### src/rtl/rotary_pkg.sv
// Shared FSM state encodings and default sizing for the rotary encoder array.
package rotary_pkg;
  localparam logic [1:0] IDLE    = 2'd0;
  localparam logic [1:0] A_FIRST = 2'd1;
  localparam logic [1:0] B_FIRST = 2'd2;
  localparam logic [1:0] WAIT    = 2'd3;

  localparam int DEF_DEBOUNCE_CYCLES = 1024;
  localparam int DEF_CNT_W           = 8;
endpackage

### src/rtl/input_debouncer.sv
// 2-FF synchroniser plus stability counter for one active-low raw pin; idle/reset value is 1.
// Latency: a clean raw edge reaches clean DEBOUNCE_CYCLES+2 cycles later; no backpressure.
module input_debouncer
  import rotary_pkg::*;
#(
  parameter int DEBOUNCE_CYCLES = DEF_DEBOUNCE_CYCLES
) (
  input  logic clk,
  input  logic rst_n,
  input  logic raw,
  output logic clean
);
  localparam int CW = (DEBOUNCE_CYCLES > 1) ? $clog2(DEBOUNCE_CYCLES) : 1;
  localparam logic [CW-1:0] LAST = CW'(DEBOUNCE_CYCLES - 1);
  localparam logic [CW-1:0] ONE  = CW'(1);

  logic [1:0]    sync;
  logic [CW-1:0] cnt;

  // Any cycle of agreement restarts the stability window, so bounce never accumulates.
  always_ff @(posedge clk or negedge rst_n) begin
    if (!rst_n) begin
      sync  <= 2'b11;
      clean <= 1'b1;
      cnt   <= '0;
    end else begin
      sync <= {sync[0], raw};
      if (sync[1] == clean) begin
        cnt <= '0;
      end else if (cnt == LAST) begin
        clean <= sync[1];
        cnt   <= '0;
      end else begin
        cnt <= cnt + ONE;
      end
    end
  end
endmodule

### src/rtl/rotary_encoder_array.sv
// Quadrature decoder array: debounced A/B/switch per channel -> up/down/press pulses; ROTARY_POSITION_EN adds position counters.
// Latency: raw edge to pulse is DEBOUNCE_CYCLES+3 cycles; no backpressure (pulses are fire-and-forget).
module rotary_encoder_array
  import rotary_pkg::*;
#(
  parameter int CHANNELS        = 2,
  parameter int DEBOUNCE_CYCLES = DEF_DEBOUNCE_CYCLES,
  parameter int CNT_W           = DEF_CNT_W
) (
  input  logic                      clk,
  input  logic                      rst_n,
  input  logic [CHANNELS-1:0]       in_a,
  input  logic [CHANNELS-1:0]       in_b,
  input  logic [CHANNELS-1:0]       switch,
  output logic [CHANNELS-1:0]       up,
  output logic [CHANNELS-1:0]       down,
  output logic [CHANNELS-1:0]       button,
  output logic [CHANNELS-1:0]       press,
  output logic [CHANNELS*CNT_W-1:0] position
);
  for (genvar ch = 0; ch < CHANNELS; ch++) begin : g_ch
    logic       da, db, ds;
    logic [1:0] st, st_nxt;
    logic       up_nxt, dn_nxt;
    logic       up_q, dn_q, press_q, sw_q;

    input_debouncer #(.DEBOUNCE_CYCLES(DEBOUNCE_CYCLES)) u_da (
      .clk(clk), .rst_n(rst_n), .raw(in_a[ch]), .clean(da));
    input_debouncer #(.DEBOUNCE_CYCLES(DEBOUNCE_CYCLES)) u_db (
      .clk(clk), .rst_n(rst_n), .raw(in_b[ch]), .clean(db));
    input_debouncer #(.DEBOUNCE_CYCLES(DEBOUNCE_CYCLES)) u_ds (
      .clk(clk), .rst_n(rst_n), .raw(switch[ch]), .clean(ds));

    // Inputs are active-low: 0 means the contact has closed.
    always_comb begin
      st_nxt = st;
      up_nxt = 1'b0;
      dn_nxt = 1'b0;
      case (st)
        IDLE: begin
          if (!da && !db)  st_nxt = WAIT;
          else if (!da)    st_nxt = A_FIRST;
          else if (!db)    st_nxt = B_FIRST;
        end
        A_FIRST: begin
          if (!db) begin
            up_nxt = 1'b1;
            st_nxt = WAIT;
          end else if (da) begin
            st_nxt = IDLE;
          end
        end
        B_FIRST: begin
          if (!da) begin
            dn_nxt = 1'b1;
            st_nxt = WAIT;
          end else if (db) begin
            st_nxt = IDLE;
          end
        end
        WAIT: begin
          if (da && db) st_nxt = IDLE;
        end
        default: st_nxt = IDLE;
      endcase
    end

    always_ff @(posedge clk or negedge rst_n) begin
      if (!rst_n) begin
        st      <= IDLE;
        up_q    <= 1'b0;
        dn_q    <= 1'b0;
        sw_q    <= 1'b1;
        press_q <= 1'b0;
      end else begin
        st      <= st_nxt;
        up_q    <= up_nxt;
        dn_q    <= dn_nxt;
        sw_q    <= ds;
        press_q <= sw_q & ~ds;
      end
    end

    assign up[ch]     = up_q;
    assign down[ch]   = dn_q;
    assign button[ch] = ~ds;
    assign press[ch]  = press_q;

`ifdef ROTARY_POSITION_EN
    localparam logic [CNT_W-1:0] ONE = CNT_W'(1);
    logic [CNT_W-1:0] pos_q;

    // Updates on the same edge the pulse rises, so position is current while up/down is high.
    always_ff @(posedge clk or negedge rst_n) begin
      if (!rst_n)      pos_q <= '0;
      else if (up_nxt) pos_q <= pos_q + ONE;
      else if (dn_nxt) pos_q <= pos_q - ONE;
    end

    assign position[ch*CNT_W +: CNT_W] = pos_q;
`else
    assign position[ch*CNT_W +: CNT_W] = '0;
`endif
  end
endmodule

### config.mk
export PLATFORM = asap7
export DESIGN_NAME = rotary_encoder_array
export DESIGN_NICKNAME = d
export VERILOG_FILES = /design/src/rtl/rotary_pkg.sv /design/src/rtl/input_debouncer.sv /design/src/rtl/rotary_encoder_array.sv
export SDC_FILE = /design/constraint.sdc
export NUM_CORES = 1
export LEC_CHECK = 0
export ABC_AREA = 1
export BUFFER_PORTS_ARGS = -buffer_cell BUFx4_ASAP7_75t_R
export CORE_ASPECT_RATIO = 1.25
export CORE_MARGIN = 1
export CORE_UTILIZATION = 60
export CORNER = TC
export CTS_BUF_LIST = BUFx16f_ASAP7_75t_R
export DETAILED_ROUTE_END_ITERATION = 6
export PLACE_DENSITY = 0.8
export SETUP_SLACK_MARGIN = 30.0
export SLEW_MARGIN = 40
export SYNTH_ARGS = -nofsm -noshare
export SYNTH_HDL_FRONTEND = slang
export SYNTH_SLANG_ARGS = --single-unit
### constraint.sdc
# times in ps, capacitances in fF
create_clock -name clk -period 536 [get_ports clk]
set_clock_uncertainty 20 [all_clocks]
set_input_delay 26.8 -clock clk [delete_from_list [all_inputs] [get_ports clk]]
set_output_delay 26.8 -clock clk [all_outputs]
set_load 5 [all_outputs]
# After elaboration in Yosys (flattened, before gate mapping)
# Index checks and enable logic that the tools add are counted.
# op_classes
addsub	6
eq_ne	26
n_mux	38
bitwise_logic	10
reduce_logical	18
# op_table
operator	count
$mux 10	12
$add 10x1->10 const B	6
$eq 10x10->1 const B	6
$mux 2	16
$pmux 2 s4	2
$reduce_and 2->1	6
$eq 2x2->1 const B	4
$mux 1	8
$ne 4x4->1 const B	2
$not 1->1	8
$reduce_and 4->1	2
$eq 1x1->1	6
$ne 3x2->1 const B	2
$ne 3x3->1 const B	2
$eq 2x1->1 const B	2
$logic_and 1x1->1	4
$logic_not 1->1	4
$logic_not 2->1	2
$ne 2x2->1 const B	2
$and 1x1->1	2
# word_totals
regBits	90
out_inout_bits	24
word_cells	126

# Depth between registers and ports, before layout
# Gate-level depths: netlist (run 1).
# logic_depth
depth_word	4
mapped_depth	6
mapped_depth_nobuf	6

# Modules after synthesis
# From an unflattened synthesis (run 1), not the netlist that was laid out.
# hier_totals
hier_cells	435
hier_area_um2	65.800
# modules_own_cells
mod	n_inst	cells_each	area_per_inst_um2	seq_area_each_um2
input_debouncer (g_ch[0].u_db ...)	5	63	9.652	4.928
input_debouncer (g_ch[0].u_da)	1	62	9.433	4.928
rotary_encoder_array	1	58	8.106	4.549

# Worst setup path after synthesis (run 1)
# No wires, ideal clock.
# synth_path
kind	register to register
startpoint	reg g_ch[0].u_ds.cnt[2]
endpoint	reg g_ch[0].u_ds.clean
setup_time_ps	27.5
t_arrival_ps	184.4
required_ps	488.5
slack_ps	304.1
path_stages_with_launch	7
period_less_slack_ps	231.9
path_cell_list	DFFASRHQNx1 NOR2x2 NAND3x2 NOR2x1 NAND2x1 NAND2x1 OAI21x1
# synth_between
elab_chain_len	2
# synth_lines
item	line	text
start: declaration	input_debouncer.sv:18	logic [CW-1:0] cnt;
start signal: assignment	input_debouncer.sv:34	cnt <= cnt + ONE;
$eq 10x10->1	input_debouncer.sv:30	end else if (cnt == LAST) begin
$reduce_and 2->1 (no source line)	-	
end signal: assignment	input_debouncer.sv:31	clean <= sync[1];
end: declaration	input_debouncer.sv:11	output logic clean
# Every way passes these cells.
# A chain may end at the register's enable or synchronous reset.

# Worst setup path after layout (run 1)
# layout_path
startpoint	reg g_ch[0].u_db.cnt[0]
endpoint	reg g_ch[0].u_db.cnt[6]
# layout_between
elab_chain_len	3
elab_cells_between_ends	4
# layout_lines
item	line	text
start: declaration	input_debouncer.sv:18	
start signal: assignment	input_debouncer.sv:34	
$add 10x1->10 / $eq 10x10->1 (equally long branches)	input_debouncer.sv:34, input_debouncer.sv:30	
$mux 10 *	input_debouncer.sv:30	
$mux 10 *	input_debouncer.sv:28	if (sync[1] == clean) begin
# Mark *: on every way between the ends. The rest lies on a longest branch, timed or not.

==> metrics.csv, run 1 <==
metric,value,unit
data arrival time of the worst path,248,ps
VDD IR max,2.747,mV
Routed WL,819,um
register area share after synthesis,53.82,%
grt M2 use,14.65,%
Slew Limit Fails,0,
multi-input logic area,24.49,um2
leading area contributor after synthesis,DFFASRHQNx1,
CTS Sinks,90,
global-route wire length before repair,1.448,mm
Finished Core Util,72.96,%
setup tns final,0,ps
cells on worst reg2reg path,6,
crit-path max FO,4,
row cnt,42,
DIE AREA,151.0,um2
share of cells above drive strength 1,19.26,%
Syn Area/Cell,0.1554,um2
M4 wire len,38,um
CP startpoint kind,flop,
Rel. slew slack,73.43,%
htree depth,3,
Setup crit end,g_ch[0].u_db.cnt[6]$_DFF_PN0_,
crit path time final,240.2,ps
initial core utilization,61.26,%
clock buffer depth,2,
# nets final,543,
Post-CTS Setup Bufs,0,
critical path required time,543,ps
FMAX,4163,MHz
chip height,13.49,um
slowest CP cell,DFFASRHQNx1,
Total GRT Usage,7.323,%
wl on M2,297,um
RePlAce Congestion,0.5102,
Synth Cell Area,63.39,um2
area delta synth->final,19.11,%
CTS tree,built,
DR vias/cell,5.585,
CP startpoint,g_ch[0].u_db.cnt[0]$_DFF_PN0_,
Core ar.,103.5,um2
post_cts resized,0,
P per Cell Area,4758,nW/um2
Tcrit/Tclk final,44.81,%
GRT M4 Usage,1.939,%
"Reg clk slew, reported paths",12,ps
total grt overflow,0,
R2R Setup Slk,296,ps
detailed placement HPWL,613.8,um
# fillers,505,
Yosys cell types,28,
Hold Crit Class,in2reg,
M3 usage,16.27,%
design area,75.51,um2
Crit path largest cell delay,80,ps
Horiz. Die Dim,11.19,um
Seq cells post-synth,90,
worst reg2reg path endpoint,g_ch[0].u_db.cnt[6]$_DFF_PN0_,
Buffers on Ports,15,
busiest grt layer,M3,
share of the synthesized area in the top cell type,53.82,%
Gate Count Post-Synth,408,
Yosys warnings,1,
ANT nets after route,0,
DR WL/cell,1.313,um
# diodes,0,
Clock Tree Root,BUFx16f,
CP Cell Sequence,NOR2x2 -> NAND2x2 -> NOR2x2 -> NAND2x1 -> NAND2x1 -> AND3x1,
Max Cap Viol,0,
vias,3485,
pin count of the biggest net entering global routing,35,
I/O pins,32,
Lkg Pwr,46.62,nW
Final Hold Vio Count,0,
Worst Tran Pin Value,85.04,ps
Reg area,34.12,um2
vias in the first global route,3481,
"top cells by area, synth","DFFASRHQNx1 54%, NAND2x1 7.9%, AND3x1 4.6%",
Placed Area,70.99,um2
status,"complete, no violations",
worst r2r src,g_ch[0].u_db.cnt[0]$_DFF_PN0_,
RSZ-0062 raised after global routing,false,
clock latency at the later pin of the worst-skew pair,49,ps
wire length on M3,451,um
first drt pass iteration count,3,
Final setup viols,0,
DRC,0,
Starting DRT DRC Count,76,
CTS Buf Count,9,
WS Path Type,reg2reg,
Setup crit end kind,flop,
synth_stat cells:
cell / number
NAND2x2: 6
OR2x2: 1
NAND3x2: 5
NOR2x2: 17
INVx2: 3
TIEHIx1: 1
OR4x1: 2
XOR2x1: 1
OR3x2: 1
INVx1: 65
BUFx2: 22
NOR3x1: 5
AND2x2: 7
NAND3x1: 8
AND3x1: 33
OA21x2: 7
INVx3: 1
TIELOx1: 1
XOR2x2: 6
DFFASRHQNx1: 90
AOI211x1: 1
AOI21x1: 15
AND3x2: 1
OAI21x1: 10
OR3x1: 6
NAND2x1: 57
AO21x1: 13
NOR2x1: 23
through the flow:
| step | cells | power (mW) | hold WS, ps | setup slack (ps) |
|---|---|---|---|---|
| final | 624 | 0.3593 | 1.039 | 295.8 |
| after global routing | 624 | 0.3708 | 0.1746 | 289.8 |
| after CTS | 624 | 0.3620 | 0.7728 | 297.3 |
| after detailed placement | 592 | 0.1619 | 19.36 | 294.7 |
| after global placement | 590 | 0.1601 | 19.34 | 299.0 |
| after floorplan | 512 | 0.1555 | -19.87 | 304.1 |
per-layer routing:
metal / vias up / share of wire (%)
M7: - / 0
M1: 1385 / -
M4: 35 / 4.6
M3: 104 / 55
M6: 0 / 0
M5: 0 / 3.9
M2: 1961 / 36
worst max-delay path, delay by kind of cell (launching register included):
kind	cells	cell delay [ps]
DFF	1	80
and+or+nand+nor	6	118
what timing repair did:
| item | 4_1_cts | 5_1_grt |
|---|---|---|
| hold buffers | 16 | 0 |
| endpoints found under the hold margin | 31 | 0 |
| endpoints found under the setup margin | 0 | 0 |
flip-flops by register name, indices dropped and copies added, names as in the netlist, 4 cells and up:
signal          count
g_ch.u_da.cnt      20
g_ch.u_db.cnt      20
g_ch.u_ds.cnt      20
g_ch.st             4
g_ch.u_da.sync      4
g_ch.u_db.sync      4
g_ch.u_ds.sync      4
placed cells by master, fill, tap and decap left out, types with 10 or more instances in the layout:
cell type,netlist,routed
DFFASRHQNx1,90,90
TIEHIx1,1,90
INVx1,65,66
NAND2x1,57,57
AND3x1,33,33
NOR2x1,23,23
NOR2x2,17,17
TIELOx1,1,16
BUFx2,22,16
AOI21x1,15,15
BUFx4,0,15
AO21x1,13,13
OAI21x1,10,10
BUFx16f,0,10
worst min path at each step:
stage | startpoint | to | slack (ps) | depth (start not counted)
floorplan | rst_n | g_ch[0].sw_q$_DFF_PN1_ | -20 | 0
global placement | in_b[1] | g_ch[1].u_db.sync[0]$_DFF_PN1_ | 19 | 1
detailed placement | switch[0] | g_ch[0].u_ds.sync[0]$_DFF_PN1_ | 19 | 1
CTS | in_b[1] | g_ch[1].u_db.sync[0]$_DFF_PN1_ | 0.8 | 3
global route | in_b[1] | g_ch[1].u_db.sync[0]$_DFF_PN1_ | 0.2 | 3
finish | in_b[1] | g_ch[1].u_db.sync[0]$_DFF_PN1_ | 1 | 3
power by group:
group	internal, mW	switching (mW)	total (mW)
sequential	0.127	0.00481	0.132
clock	0.119	0.0783	0.197
combinational	0.00932	0.0205	0.0298
total	0.256	0.104	0.359
area by class of cell:
class	count	share of cell area [%]
Clock buffer	9	3.823
Clock inverter	7	0.6179
Inverter	69	4.093
Multi-Input combinational cell	225	32.44
Sequential cell	90	45.18
Tap cell	84	3.244
Tie cell	106	6.140
Timing Repair Buffer	34	4.460
cell families (layout without fill, tap and decap cells):
group	Yosys count	count (layout)	synth area share (%)
xor gates and xnor gates	7	7	1.794
DFF	90	90	53.82
buffers and inverters	91	119	7.406
other	2	106	0.1380
and+or+nand+nor	172	172	29.05
AOI/OAI and AO/OA	46	46	7.797
No activity file was read; power rests on OpenSTA's default activity.
==> inputs of run 2 (changes only) <==
CORE_UTILIZATION = 55   (was 60)
PLACE_DENSITY = 0.77   (was 0.8)
clock period = 200 ps   (was 536 ps; I/O delays follow)
==> metrics.csv, run 2 (synthesis results as in run 1) <==
metric,value,unit
status,"complete, but fails checks",
failing checks,negative setup slack,
area delta synth->final,41.21,%
Clock power frac,54.2,%
worst reg2reg path endpoint,g_ch[1].u_da.cnt[9]$_DFF_PN0_,
VDD IR max,5.715,mV
multi-input logic area,25.95,um2
RSZ-0062 raised after global routing,true,
CTS tree,built,
Reg area,34.12,um2
critical path required time,208,ps
Place WS,-26.79,ps
most frequent cells in the layout,"93 x BUFx3, 90 x DFFASRHQNx1, 90 x TIEHIx1",
row cnt,44,
# fillers,495,
slowest CP cell,DFFASRHQNx1,
"leading cell type in the layout, fill and taps excluded",BUFx3,
Slew Limit Fails,0,
setup tns final,-806.1,ps
DR vias/cell,5.540,
Worst Tran Pin Value,71.72,ps
P per Cell Area,11590,nW/um2
Lkg Pwr,73.15,nW
combinational power share,12.1,%
placed cells,686,
crit path time final,228.4,ps
Tcrit/Tclk final,114.2,%
P_int,723.1,uW
WS Path Type,reg2reg,
pin count of the biggest net entering global routing,27,
htree depth,3,
Setup crit end,g_ch[1].u_da.cnt[9]$_DFF_PN0_,
final setup margin,-28.39,ps
Sequential Power Share,33.8,%
Total GRT Usage,8.220,%
Largest regs,"g_ch.u_da.cnt (20), g_ch.u_db.cnt (20), g_ch.u_ds.cnt (20)",
DRC,0,
share of cells above drive strength 1,38.07,%
CTS Sinks,90,
Hold Crit Class,in2reg,
"non-filler cells, final",750,
FMAX,4378,MHz
Final setup viols,55,
vias in the first global route,4103,
total grt overflow,0,
Final Hold Vio Count,0,
worst r2r src,g_ch[1].u_da.cnt[0]$_DFF_PN0_,
Sw Share,30.27,%
design area,89.52,um2
Clock Tree Root,BUFx16f,
Starting DRT DRC Count,98,
vias,4155,
global-route wire length before repair,1.763,mm
Max Cap Viol,0,
Core ar.,113.5,um2
Hold Path Stages,4,
data arrival time of the worst path,236,ps
DR WL/cell,1.419,um
Setup crit end kind,flop,
CP startpoint kind,flop,
DIE AREA,162.5,um2
# nets final,665,
Overall Power,1.037,mW
ANT nets after route,0,
Crit path largest cell delay,69,ps
"Reg clk slew, reported paths",13,ps
Rel. slew slack,77.59,%
Switch Pwr,313.9,uW
Finished Core Util,78.84,%
chip height,14.00,um
CTS Buf Count,9,
Placed Area,79.40,um2
clock buffer depth,2,
initial core utilization,55.83,%
RePlAce Congestion,0.5201,
detailed placement HPWL,735.7,um
R2R Setup Slk,-28,ps
worst hold margin,2.333,ps
Horiz. Die Dim,11.60,um
# diodes,0,
I/O pins,32,
cells on worst reg2reg path,6,
Buffers on Ports,15,
CP startpoint,g_ch[1].u_da.cnt[0]$_DFF_PN0_,
first drt pass iteration count,3,
CP Cell Sequence,NOR2x2 -> NAND3x2 -> NOR2x2 -> NAND2x2 -> NAND2x1 -> AOI21x1,
Routed WL,1.064,mm
most used cell along the critical path,NOR2x2,
clock latency at the later pin of the worst-skew pair,48,ps
crit-path max FO,4,
[run 2: worst min path at each step]
stage               startpoint                        endpoint  slack [ps]
floorplan                rst_n          g_ch[0].sw_q$_DFF_PN1_         -37
global placement         rst_n   g_ch[1].u_db.cnt[3]$_DFF_PN0_         0.1
detailed placement       rst_n   g_ch[1].u_db.cnt[3]$_DFF_PN0_        -0.4
CTS                  switch[1]  g_ch[1].u_ds.sync[0]$_DFF_PN1_        0.04
global route           in_b[1]  g_ch[1].u_db.sync[0]$_DFF_PN1_         0.4
finish               switch[1]  g_ch[1].u_ds.sync[0]$_DFF_PN1_           2
[run 2: metal layers]
layer	GRT usage [%]	share of wire, %	wire, um
M2	16.68	33	353
M3	18.51	58	616
M4	2.234	6.1	65
M5	2.508	2.6	28
M6	0	0	0
M7	0	0	0
[run 2: final cells by class]
class | count | share of cell area (%)
Inverter | 69 | 3.827
Clock buffer | 9 | 3.225
Clock inverter | 7 | 0.9609
Sequential cell | 90 | 38.11
Tap cell | 88 | 2.866
Tie cell | 106 | 5.179
Timing Repair Buffer | 155 | 16.84
Multi-Input combinational cell | 226 | 28.99
[run 2: power groups by stage]
stage	Combinational (mW)	Sequential, mW	Clock [mW]
3_3_place_gp	0.0968	0.356	0
5_1_grt	0.131	0.350	0.582
6_report	0.125	0.350	0.562
3_5_place_dp	0.0981	0.357	0
2_1_floorplan	0.0582	0.359	0
4_1_cts	0.118	0.350	0.566
[run 2: timing repair]
| action | 4_1_cts | 5_1_grt |
|---|---|---|
| cloned | 1 | 0 |
| endpoints found under the hold margin | 83 | 2 |
| setup endpoints to repair | 74 | 77 |
| hold buffers | 23 | 2 |
| setup buffers | 13 | 9 |
| pin swaps | 63 | 47 |
| gates resized for setup | 40 | 24 |
[run 2: critical path, delay by kind of cell, from the launching register on]
| kind | cells | cell delay (ps) |
|---|---|---|
| flops | 1 | 69 |
| simple gates | 5 | 105 |
| compound gates | 1 | 12 |
==> inputs of run 3 (changes only) <==
BUFFER_PORTS_ARGS = -buffer_cell BUFx2_ASAP7_75t_R   (was -buffer_cell BUFx4_ASAP7_75t_R)
==> metrics.csv, run 3 (synthesis results as in run 1) <==
metric,value,unit
Finished Core Util,77.95,%
data arrival time of the worst path,233,ps
DRC,0,
Final setup viols,54,
failing checks,negative setup slack,
ANT nets after route,0,
WS Path Type,reg2reg,
Overall Power,1.010,mW
"Reg clk slew, reported paths",12,ps
vias,4081,
FMAX,4438,MHz
VDD IR max,8.699,mV
first drt pass iteration count,4,
placed cells,686,
Crit path largest cell delay,71,ps
crit-path max FO,3,
htree depth,3,
Slew Limit Fails,0,
status,"complete, but fails checks",
slowest CP cell,DFFASRHQNx1,
chip height,14.00,um
Max Cap Viol,0,
CP Cell Sequence,NOR2x2 -> NAND2x2 -> NOR2x2 -> NAND2x1 -> NAND2x1 -> AND3x1,
# diodes,0,
Routed WL,1.024,mm
setup tns final,-858.3,ps
Horiz. Die Dim,11.60,um
clock latency at the later pin of the worst-skew pair,48,ps
global-route wire length before repair,1.773,mm
# nets final,668,
DIE AREA,162.5,um2
vias in the first global route,4138,
RePlAce Congestion,0.5422,
Starting DRT DRC Count,101,
Crit path max-delay family,simple AND/OR/NAND/NOR gates,
DR WL/cell,1.360,um
Lkg Pwr,70.96,nW
detailed placement HPWL,709.5,um
Largest regs,"g_ch.u_da.cnt (20), g_ch.u_db.cnt (20), g_ch.u_ds.cnt (20)",
Clock Tree Root,BUFx16f,
DR vias/cell,5.420,
Setup crit end kind,flop,
clock buffer depth,2,
critical path required time,208,ps
area delta synth->final,39.63,%
"leading cell type in the layout, fill and taps excluded",BUFx3,
pin count of the biggest net entering global routing,28,
I/O pins,32,
Buffers on Ports,15,
share of cells above drive strength 1,38.05,%
Worst Tran Pin Value,58.47,ps
CTS tree,built,
Rel. slew slack,81.73,%
Core ar.,113.5,um2
crit path time final,225.3,ps
final setup margin,-25.32,ps
design area,88.52,um2
Final Hold Vio Count,0,
CTS Sinks,90,
CTS Buf Count,9,
total grt overflow,0,
Placed Area,78.92,um2
Tcrit/Tclk final,112.7,%
"non-filler cells, final",753,
Total GRT Usage,8.180,%
worst hold margin,6.012,ps
P per Cell Area,11410,nW/um2
initial core utilization,55.83,%
most frequent cells in the layout,"100 x BUFx3, 90 x DFFASRHQNx1, 90 x TIEHIx1",
Hold Crit Class,in2async,
CP startpoint kind,flop,
Place WS,-25.97,ps
row cnt,44,
CP bufs+invs,0,
RSZ-0062 raised after global routing,true,
-- run 3: metal layers --
layer | track usage, % | wire (um) | share of wire (%)
M7 | 0 | 0 | 0
M6 | 0 | 0 | 0
M5 | 2.939 | 31 | 3.0
M4 | 1.890 | 60 | 5.9
M3 | 18.61 | 586 | 57
M2 | 16.28 | 345 | 34
-- run 3: power breakdown --
part | switching (mW) | leakage, nW | internal [mW]
logic | 0.0700 | 52.2 | 0.0538
clock network | 0.216 | 5.06 | 0.319
registers | 0.0101 | 13.7 | 0.341
total | 0.296 | 71.0 | 0.714
-- run 3: final cells by class --
class	instances	area, um2
Clock buffer	9	2.887
Clock inverter	7	0.4666
Fill cell	514	25.03
Inverter	69	3.412
Multi-Input combinational cell	226	25.70
Sequential cell	90	34.12
Tap cell	88	2.566
Tie cell	106	4.636
Timing Repair Buffer	158	14.73
-- run 3: path summary, 6_finish.rpt --
kind	start	endpoint	slack, ps	depth (start not counted)
min reg2reg	g_ch[1].u_da.sync[0]$_DFF_PN1_	g_ch[1].u_da.sync[1]$_DFF_PN1_	28	1
max	g_ch[1].u_ds.cnt[0]$_DFF_PN0_	g_ch[1].u_ds.cnt[6]$_DFF_PN0_	-25	6
min in group clk	in_a[1]	g_ch[1].u_da.sync[0]$_DFF_PN1_	11	5
max reg2reg	g_ch[1].u_ds.cnt[0]$_DFF_PN0_	g_ch[1].u_ds.cnt[6]$_DFF_PN0_	-25	6
max in group asynchronous	rst_n	g_ch[1].u_db.cnt[3]$_DFF_PN0_	58	7
min	rst_n	g_ch[0].st[0]$_DFFE_PN0P_	6	5
-- run 3: repair_timing --
action,in CTS,in global routing
pin swaps,61,37
setup endpoints to repair,74,74
hold endpoints to repair,88,0
setup buffers,14,8
hold buffers,28,0
cloned,1,0
gates resized for setup,38,14
-- run 3: worst reg2reg max path: stages (launching register included) --
cell and delay (ps):
DFFASRHQNx1 71, NOR2x2 24, NAND2x2 15, NOR2x2 21, NAND2x1 17, NAND2x1 13
AND3x1 25
